### src/rtl/signal_source_mux_if.sv
// Sample-path bundle between the generator bank / switches and the codec-side selector.
// The slave modport is the selector; the master modport is whatever drives sources, switches and ready.
interface signal_source_mux_if #(
    parameter int W    = 24,
    parameter int NSRC = 4
);
    localparam int IW = $clog2(NSRC + 1);

    logic [NSRC*W-1:0]   src_data;
    logic [NSRC-1:0]     sw;
    logic                ready;
    logic signed [W-1:0] l_out;
    logic signed [W-1:0] r_out;
    logic [IW-1:0]       active_idx;
    logic                busy;

    modport master (
        output src_data, sw, ready,
        input  l_out, r_out, active_idx, busy
    );

    modport slave (
        input  src_data, sw, ready,
        output l_out, r_out, active_idx, busy
    );
endinterface

### src/rtl/signal_source_mux.sv
// Debounced one-hot source selector feeding the codec, paced by the codec ready strobe.
// Define SIGNAL_SOURCE_MUX_FADE_EN for the click-free gain ramp; otherwise sources switch immediately at full gain.
module signal_source_mux #(
    parameter int W          = 24,
    parameter int NSRC       = 4,
    parameter int FADE_SHIFT = 4,
    parameter int DEB_CYCLES = 1000000
) (
    input  logic               clk,
    input  logic               reset,
    signal_source_mux_if.slave bus
);
    localparam int IW  = $clog2(NSRC + 1);
    localparam int DCW = (DEB_CYCLES > 1) ? $clog2(DEB_CYCLES) : 1;
    localparam int GW  = FADE_SHIFT + 1;
    localparam int PW  = W + FADE_SHIFT + 1;

    localparam logic [IW-1:0]  MUTE_IDX  = IW'(NSRC);
    localparam logic [DCW-1:0] DEB_LAST  = DCW'(DEB_CYCLES - 1);
    localparam logic [GW-1:0]  FULL_GAIN = {1'b1, {FADE_SHIFT{1'b0}}};

    logic [NSRC-1:0]     sw_meta_p0;
    logic [NSRC-1:0]     sw_sync_p1;
    logic [NSRC-1:0]     sw_stable;
    logic [DCW-1:0]      deb_cnt;
    logic [IW-1:0]       hot_cnt;
    logic [IW-1:0]       hot_idx;
    logic [IW-1:0]       target_idx;
    logic [IW-1:0]       active_idx_q;
    logic [IW-1:0]       out_idx;
    logic signed [W-1:0] sel_sample;
    logic signed [W-1:0] out_sample;
    logic signed [W-1:0] l_out_q;

    // Product is one bit wider than needed for the most negative sample at full gain, so no overflow.
    function automatic logic signed [W-1:0] scale_sample(
        input logic signed [W-1:0] sample,
        input logic [GW-1:0]       gain
    );
        logic signed [PW-1:0] prod;
        prod = PW'(sample) * $signed(PW'(gain));
        prod = prod >>> FADE_SHIFT;
        return prod[W-1:0];
    endfunction

    // ---- stage p0/p1: switch synchroniser, then debounce on the synchronised value
    always_ff @(posedge clk or posedge reset) begin
        if (reset) begin
            sw_meta_p0 <= '0;
            sw_sync_p1 <= '0;
            deb_cnt    <= '0;
            sw_stable  <= '0;
        end else begin
            sw_meta_p0 <= bus.sw;
            sw_sync_p1 <= sw_meta_p0;
            // Comparing the two flops looks one edge ahead, so acceptance lands 2 + DEB_CYCLES clocks after sw moves.
            if (sw_meta_p0 != sw_sync_p1) begin
                deb_cnt <= '0;
            end else if (deb_cnt == DEB_LAST) begin
                sw_stable <= sw_sync_p1;
            end else begin
                deb_cnt <= deb_cnt + DCW'(1);
            end
        end
    end

    always_comb begin
        hot_cnt = '0;
        hot_idx = MUTE_IDX;
        for (int i = 0; i < NSRC; i++) begin
            if (sw_stable[i]) begin
                hot_cnt = hot_cnt + IW'(1);
                hot_idx = IW'(i);
            end
        end
        target_idx = (hot_cnt == IW'(1)) ? hot_idx : MUTE_IDX;
    end

    always_comb begin
        sel_sample = '0;
        for (int i = 0; i < NSRC; i++) begin
            if (out_idx == IW'(i)) begin
                sel_sample = bus.src_data[i*W +: W];
            end
        end
    end

`ifdef SIGNAL_SOURCE_MUX_FADE_EN
    typedef enum logic [1:0] {PLAY, FADE_OUT, SWITCH, FADE_IN} state_t;

    localparam logic [GW-1:0] PRE_FULL = FULL_GAIN - GW'(1);

    state_t          state_q;
    state_t          state_d;
    logic [GW-1:0]   gain_q;
    logic            gain_dn;
    logic            gain_up;
    logic            idx_load;
    logic            busy_d;

    always_ff @(posedge clk or posedge reset) begin
        if (reset) begin
            state_q <= PLAY;
        end else begin
            state_q <= state_d;
        end
    end

    // Target moves during FADE_OUT/SWITCH are simply picked up at SWITCH; only FADE_IN reverses.
    always_comb begin
        state_d = state_q;
        if (bus.ready) begin
            case (state_q)
                PLAY:     if (target_idx != active_idx_q) state_d = FADE_OUT;
                FADE_OUT: if (gain_q == '0) state_d = SWITCH;
                SWITCH:   state_d = FADE_IN;
                FADE_IN: begin
                    if (target_idx != active_idx_q) begin
                        state_d = FADE_OUT;
                    end else if (gain_q == PRE_FULL) begin
                        state_d = PLAY;
                    end
                end
                default:  state_d = PLAY;
            endcase
        end
    end

    always_comb begin
        gain_dn  = 1'b0;
        gain_up  = 1'b0;
        idx_load = 1'b0;
        busy_d   = (state_q != PLAY);
        if (bus.ready) begin
            case (state_q)
                FADE_OUT: gain_dn  = (gain_q != '0);
                SWITCH:   idx_load = 1'b1;
                FADE_IN:  gain_up  = (target_idx == active_idx_q);
                default:  ;
            endcase
        end
    end

    assign out_idx    = active_idx_q;
    assign out_sample = scale_sample(sel_sample, gain_q);
    assign bus.busy   = busy_d;

    // ---- output stage: sample uses pre-edge gain and index
    always_ff @(posedge clk or posedge reset) begin
        if (reset) begin
            gain_q       <= '0;
            active_idx_q <= MUTE_IDX;
            l_out_q      <= '0;
        end else if (bus.ready) begin
            l_out_q <= out_sample;
            if (gain_dn) begin
                gain_q <= gain_q - GW'(1);
            end else if (gain_up) begin
                gain_q <= gain_q + GW'(1);
            end
            if (idx_load) begin
                active_idx_q <= target_idx;
            end
        end
    end

    gain_in_range: assert property (@(posedge clk) disable iff (reset) gain_q <= FULL_GAIN);
`else
    assign out_idx    = target_idx;
    assign out_sample = scale_sample(sel_sample, FULL_GAIN);
    assign bus.busy   = 1'b0;

    // ---- output stage: index and sample follow the target on the same strobe
    always_ff @(posedge clk or posedge reset) begin
        if (reset) begin
            active_idx_q <= MUTE_IDX;
            l_out_q      <= '0;
        end else if (bus.ready) begin
            active_idx_q <= target_idx;
            l_out_q      <= out_sample;
        end
    end
`endif

    idx_in_range: assert property (@(posedge clk) disable iff (reset) active_idx_q <= MUTE_IDX);

    assign bus.l_out      = l_out_q;
    assign bus.r_out      = l_out_q;
    assign bus.active_idx = active_idx_q;
endmodule
### src/flat_wrapper.sv
// flat-port wrapper written by rule: the top's interface ports become plain ports
module signal_source_mux_flat 
#(
    parameter int W          = 24,
    parameter int NSRC       = 4,
    parameter int FADE_SHIFT = 4,
    parameter int DEB_CYCLES = 1000000
)
  (clk, reset, bus_src_data, bus_sw, bus_ready, bus_l_out, bus_r_out, bus_active_idx, bus_busy);
  signal_source_mux_if #(.W(W), .NSRC(NSRC)) bus_i ();
  input  logic clk;
  input  logic reset;
  input wire logic [$bits(bus_i.src_data)-1:0] bus_src_data;
  input wire logic [$bits(bus_i.sw)-1:0] bus_sw;
  input wire logic [$bits(bus_i.ready)-1:0] bus_ready;
  output wire logic [$bits(bus_i.l_out)-1:0] bus_l_out;
  output wire logic [$bits(bus_i.r_out)-1:0] bus_r_out;
  output wire logic [$bits(bus_i.active_idx)-1:0] bus_active_idx;
  output wire logic [$bits(bus_i.busy)-1:0] bus_busy;
  assign bus_i.src_data = bus_src_data;
  assign bus_i.sw = bus_sw;
  assign bus_i.ready = bus_ready;
  assign bus_l_out = bus_i.l_out;
  assign bus_r_out = bus_i.r_out;
  assign bus_active_idx = bus_i.active_idx;
  assign bus_busy = bus_i.busy;
  signal_source_mux #(.W(W), .NSRC(NSRC), .FADE_SHIFT(FADE_SHIFT), .DEB_CYCLES(DEB_CYCLES)) u_core (.clk(clk), .reset(reset), .bus(bus_i));
endmodule
### config.mk
export PLATFORM = asap7
export DESIGN_NAME = signal_source_mux_flat
export DESIGN_NICKNAME = d
export VERILOG_FILES = /design/src/rtl/signal_source_mux_if.sv /design/src/rtl/signal_source_mux.sv /design/src/flat_wrapper.sv
export SDC_FILE = /design/constraint.sdc
export NUM_CORES = 1
export LEC_CHECK = 0
export BUFFER_PORTS_ARGS = -buffer_cell BUFx2_ASAP7_75t_R
export CORE_AREA = 1 1 9.1 13.2
export CORNER = BC
export DETAILED_ROUTE_END_ITERATION = 16
export DIE_AREA = 0 0 10.1 14.2
export PLACE_DENSITY = 0.81
export SYNTH_ARGS = -nofsm -noshare
export SYNTH_HDL_FRONTEND = slang
export SYNTH_SLANG_ARGS = --single-unit
### constraint.sdc
# times in ps, capacitances in fF
create_clock -name clk -period 255 [get_ports clk]
set_input_delay 51 -clock clk [delete_from_list [all_inputs] [get_ports clk]]
set_output_delay 51 -clock clk [all_outputs]
set_load 1 [all_outputs]
==> qor.txt, run 1 <==
Yosys reg bits = 59
Netlist cell types = 27
Max-Slew Margin vs Limit = 61.3%
Outcome = finished clean
Mapped cell area = 47.1 sq um
Pwr Density = 10900 mW/mm^2
CTS Hold Buffers Added = 0
Kind of critical path = flop to flop
Cells after Synth = 309
Sequential share of the synthesized area = 47.5%
Post-layout nets = 603
M4 wire length = 132 um
Total Die Area = 143 sq um
Peak supply drop = 3290 uV
PortBufs = 153
Top Family by Delay on Critical Path = simple AND/OR/NAND/NOR gates
RD Place Congestion = 0.548
1st-pass router iterations = 4
Core box area = 95.6 sq um
CTS max path bufs = 2
Ant diodes = 0
M3 Track Usage GR = 19.4%
Die Ht = 14.2 um
DR vias/cell = 6.48
Fin crit share = 92.4%
Clock transition at path regs = 15 ps
Fmax = 4.24 GHz
Cts repair resizes = 0
# H-tree levels = 3
CTS Buf Count = 9
Fraction of registers with async set/reset = 100%
Fill count = 507
RSZ-0062 raised after global routing = no
Fin Clk Skew = 3.39 ps
Root buffer cell = BUFx4
Worst path bufs/invs = 0
Worst slew pin tran = 124 ps
WL final = 1110 um
Wire length on M2 = 322 um
Row Count = 44
Routed wire per std cell = 1.87 um
Most common cell on crit path = OR5x1
Global-route M2 utilization = 17.8%
Setup-failing EPs final = 0
Vias in the first global route = 3767
Postcts setup bufs = 0
Post-DRT Antenna Nets = 0
Endpoints failing hold = 0
Largest net degree at the start of global routing = 28
Data arrival, critical path = 269 ps
DRC Markers = 0
Grt M4 use = 3.32%
CTS sink cnt = 59
Max_cap viols = 0
Grt ovf = 0
Die Wd = 10.1 um
DP HPWL = 896 um
Routed vias = 3845
Layout Utilization = 66.3%
M3 Routed Length = 537 um
TritonCTS clock tree = built
First-pass GRT wire length = 1710 um
Cells along the critical path = OR5x1, OR5x1, OR4x1, XOR2x2, AND2x4
Starting Density = 49.2%
Max Slew Vio Count = 0
CP Launch Type = flop
Slowest stage delay, CP = 51 ps
Share of cells above drive strength 1 = 51.5%
CP endpoint kind = flop
Synth warn = 1
Leakage power = 30.5 nW
Most crowded layer after global routing = M3
DR iter-0 viols = 146
Total Negative Setup Slacks = 0 ps
Hold crit path type = primary input to flop
Synthesis-to-finish area growth = 34.7%
Min Tclk post-route = 236 ps
I/O Pins = 155
Clk Latency, worst-skew pair = 46 ps
Total track usage = 9.41%
Crit-path slowest cell = DFFASRHQNx1
Max FO, Critical Path = 6
Mean area per synthesized cell = 0.152 sq um
Ys flop type = DFFASRHQNx1
Req. time, crit path = 288 ps
-- cell usage in the layout, fill, tap and decap left out, types with 6 or more instances in the layout --
cell type	n
BUFx3	12
AND3x1	12
AO222x2	24
OR3x1	6
NAND2x1	12
XOR2x2	6
OAI21x1	8
DFFASRHQNx1	59
INVx1	39
TIEHIx1	59
AO21x1	28
BUFx2	153
OA22x2	24
AND4x1	10
BUFx4	9
-- sequential cells by signal (all words and copies together), names as in the netlist --
register,cells
u_core.bus.l_out,24
u_core.deb_cnt,20
u_core.sw_meta_p0,4
u_core.sw_stable,4
u_core.sw_sync_p1,4
u_core.bus.active_idx,3
-- through the flow --
stage          cells  total power [W]  instance area, sq um  hold WS (ps)  worst slack, ps
6_report         593         0.000692                  63.4          3.43             19.3
5_1_grt          593         0.000713                  63.4         0.758             13.6
4_1_cts          593         0.000696                  63.4          2.78             19.2
3_5_place_dp     577         0.000378                  61.3          36.4             22.6
3_3_place_gp     577         0.000376                  61.3          36.1             25.7
2_1_floorplan    367         0.000323                  49.6          35.4             17.3
-- area by class of cell --
cell class	count	area (sq um)	area share [%]
clock buffers	14	1.91	3.01
clock inverters	2	0.160	0.253
inverters	39	1.71	2.69
multi-input cells	164	19.5	30.8
flip-flops and latches	59	22.4	35.3
well taps	88	2.57	4.05
tie cells	60	2.62	4.14
repair buffers	167	12.5	19.7
-- logic make-up (layout without fill, tap and decap cells) --
family | count (synthesis) | after routing | share of synthesized area [%]
compound gates | 93 | 93 | 25.6
buf+inv | 84 | 222 | 10.8
simple gates | 60 | 60 | 12.1
flops | 59 | 59 | 47.5
xor+xnor | 11 | 11 | 3.75
other cells | 2 | 60 | 0.186
-- power breakdown --
part	switching (W)	total, W	internal, W
Combinational	0.0000561	0.000123	0.0000669
Clock	0.000127	0.000320	0.000193
Sequential	0.00000536	0.000249	0.000244
-- routing by layer --
layer,vias to the layer above,share of wire (%)
M3,286,48
M2,2028,29
M1,1419,-
M6,0,0
M4,112,12
M7,-,0
M5,0,11
-- final timing paths --
path                                      startpoint                   end  slack (ps)  cells past startpoint
worst min register to register  u_core.sw_meta_p0[0]  u_core.sw_sync_p1[0]          36                      1
max in group asynchronous                      reset  u_core.sw_sync_p1[3]         159                      3
worst max-delay path               u_core.deb_cnt[8]    u_core.deb_cnt[18]          19                      5
worst max register to register     u_core.deb_cnt[8]    u_core.deb_cnt[18]          19                      5
min in group asynchronous                      reset    u_core.deb_cnt[18]          31                      2
worst min-delay path                       bus_sw[1]  u_core.sw_meta_p0[1]           3                      1
-- Yosys cell counts (2+ instances only) --
library cell | number | area share [%]
AND2x2 | 3 | 0.56
AND3x1 | 12 | 2.2
AND4x1 | 10 | 2.2
AO21x1 | 28 | 5.2
AO222x2 | 24 | 8.9
BUFx2 | 44 | 6.8
DFFASRHQNx1 | 59 | 48
INVx1 | 39 | 3.6
NAND2x1 | 12 | 2.2
NOR2x1 | 2 | 0.37
OA211x2 | 4 | 0.99
OA21x2 | 5 | 1.1
OA22x2 | 24 | 7.4
OAI21x1 | 8 | 2.0
OR2x2 | 4 | 0.74
OR3x1 | 6 | 1.1
OR4x1 | 4 | 0.87
OR5x1 | 3 | 0.74
XNOR2x2 | 5 | 1.7
XOR2x2 | 6 | 2.0
Power figures use the tool's default switching activity.
==> run 2, diff against run 1 <==
--- a/config.mk
+++ b/config.mk
@@ -6,11 +6,12 @@
 export NUM_CORES = 1
 export LEC_CHECK = 0
 export BUFFER_PORTS_ARGS = -buffer_cell BUFx2_ASAP7_75t_R
-export CORE_AREA = 1 1 9.1 13.2
+export CORE_AREA = 1 1 10.1 14.8
 export CORNER = BC
 export DETAILED_ROUTE_END_ITERATION = 16
-export DIE_AREA = 0 0 10.1 14.2
-export PLACE_DENSITY = 0.81
+export DIE_AREA = 0 0 11.1 15.8
+export HOLD_SLACK_MARGIN = 10.0
+export PLACE_DENSITY = 0.66
 export SYNTH_ARGS = -nofsm -noshare
 export SYNTH_HDL_FRONTEND = slang
 export SYNTH_SLANG_ARGS = --single-unit
==> run 2 against run 1 <==
Compared with the run above: first-iteration DRC count decreased by 56%; die area increased by 22%; sequential power about the same; critical path depth unchanged; flip-flop and latch count unchanged; clock-buffer cell count unchanged; setup slack got worse by 2.5 ps; worst hold slack improved by 11 ps; non-clock buffer count increased by 4; maximum frequency decreased by 1.1%; final cell count increased by 2.7%; utilization decreased by 14 points.
==> qor.txt, run 2 (same netlist as run 1, synthesis figures left out) <==
Starting Density = 38.4%
Reg2Reg Depth = 5
DP HPWL = 902 um
Total Negative Setup Slacks = 0 ps
# H-tree levels = 3
Cell Count, Final, Fillers Out = 609
Total track usage = 7.92%
1st-pass router iterations = 4
Die Ht = 15.8 um
Post-layout nets = 607
Worst R2R End = u_core.deb_cnt[18]
DR vias/cell = 6.30
Number of flip-flops under the largest register name = 24
CTS sink cnt = 59
CP endpoint kind = flop
Top Metal Used = M5
M3 Routed Length = 564 um
DRC Markers = 0
Total Die Area = 175 sq um
RSZ-0062 raised after global routing = no
DR iter-0 viols = 64
R2r setup slk = 17 ps
Req. time, crit path = 287 ps
Ant diodes = 0
Wire length on M2 = 350 um
Routed wire per std cell = 1.87 um
RD Place Congestion = 0.555
Clk Latency, worst-skew pair = 46 ps
Routed vias = 3834
Worst slew pin tran = 86.8 ps
Post-DRT Antenna Nets = 0
Placed instance count = 589
TritonCTS clock tree = built
Setup-failing EPs final = 0
CP Launch Type = flop
Cts repair resizes = 0
Kind of critical path = flop to flop
Row Count = 50
Data arrival, critical path = 270 ps
Hold crit path type = primary input to flop
Share of cells above drive strength 1 = 51.9%
M4 wire length = 113 um
Hold Path Sink = u_core.sw_meta_p0[2]
Largest net degree at the start of global routing = 28
Leakage power = 30.7 nW
Root buffer cell = BUFx4
Fin crit share = 93.4%
Grt ovf = 0
CTS Buf Count = 9
Hold path depth = 2
Design area = 63.9 sq um
Outcome = finished clean
Endpoints failing hold = 0
Max-Slew Margin vs Limit = 72.9%
Peak supply drop = 2950 uV
Max_cap viols = 0
Commonest cells after routing, fill and taps aside = BUFx2, DFFASRHQNx1, TIEHIx1
Most common cell after layout, fill and taps aside = BUFx2
Placement Cell Area = 61.6 sq um
Max Slew Vio Count = 0
Fmax = 4.20 GHz
Max FO, Critical Path = 6
Die Wd = 11.1 um
First-pass GRT wire length = 1770 um
Vias in the first global route = 3807
Worst R2R Start = u_core.deb_cnt[10]
Synthesis-to-finish area growth = 35.8%
Clock transition at path regs = 16 ps
Pwr Density = 10800 mW/mm^2
Total power = 0.000691 W
CTS max path bufs = 2
PortBufs = 153
Postcts setup bufs = 0
Core box area = 122 sq um
Fin Clk Skew = 3.13 ps
I/O Pins = 155
Min-delay src = bus_sw[2]
Min Tclk post-route = 238 ps
WL final = 1140 um
-- run 2: cell type report --
type / instances / area, sq um
clock buffer: 14 / 1.87
tap: 100 / 2.92
timing repair buffer: 171 / 12.7
tie: 60 / 2.62
fill: 668 / 58.6
clock inverter: 2 / 0.160
sequential: 59 / 22.4
inverter: 39 / 1.71
multi-input combinational: 164 / 19.5
-- run 2: worst max-delay path by stage --
stage / from / depth (start not counted) / end / slack (ps)
6_report: u_core.deb_cnt[10] / 5 / u_core.deb_cnt[18] / 17
5_1_grt: u_core.deb_cnt[10] / 5 / u_core.deb_cnt[18] / 15
4_1_cts: u_core.deb_cnt[10] / 5 / u_core.deb_cnt[18] / 19
3_5_place_dp: u_core.deb_cnt[10] / 5 / u_core.deb_cnt[18] / 22
3_3_place_gp: u_core.deb_cnt[10] / 5 / u_core.deb_cnt[18] / 24
2_1_floorplan: u_core.deb_cnt[0] / 6 / u_core.deb_cnt[18] / 17
-- run 2: critical path: stages, from the launching register on --
cell and delay (ps):
DFFASRHQNx1 51, OR5x1 42, OR5x1 48, OR4x1 40, XOR2x2 29, AND2x4 13
-- run 2: per-layer routing --
layer  vias up  GRT usage, %
M2        2032          14.9
M7           -             0
M5           0          4.76
M6           0             0
M4         107          2.67
M3         268          16.5
M1        1427             -
-- run 2: power breakdown --
group | total, W | switching (W) | internal, W
logic | 0.000123 | 0.0000562 | 0.0000670
registers | 0.000249 | 0.00000519 | 0.000244
clock network | 0.000319 | 0.000130 | 0.000189
total | 0.000691 | 0.000191 | 0.000500
-- run 2: what timing repair did --
item | in CTS | in global routing
hold endpoints to repair | 4 | 0
setup endpoints to repair | 0 | 0
hold buffers | 4 | 0
-- run 2: metrics by stage --
| step | worst slack [ps] | hold WS, ps | utilization (%) |
|---|---|---|---|
| 2_1_floorplan | 17.3 | 35.4 | - |
| 3_3_place_gp | 24.2 | 36.3 | 50.3 |
| 3_5_place_dp | 22.5 | 36.7 | 50.3 |
| 4_1_cts | 19.3 | 13.6 | 52.2 |
| 5_1_grt | 14.9 | 11.5 | 52.2 |
| 6_report | 16.7 | 14.8 | 52.2 |
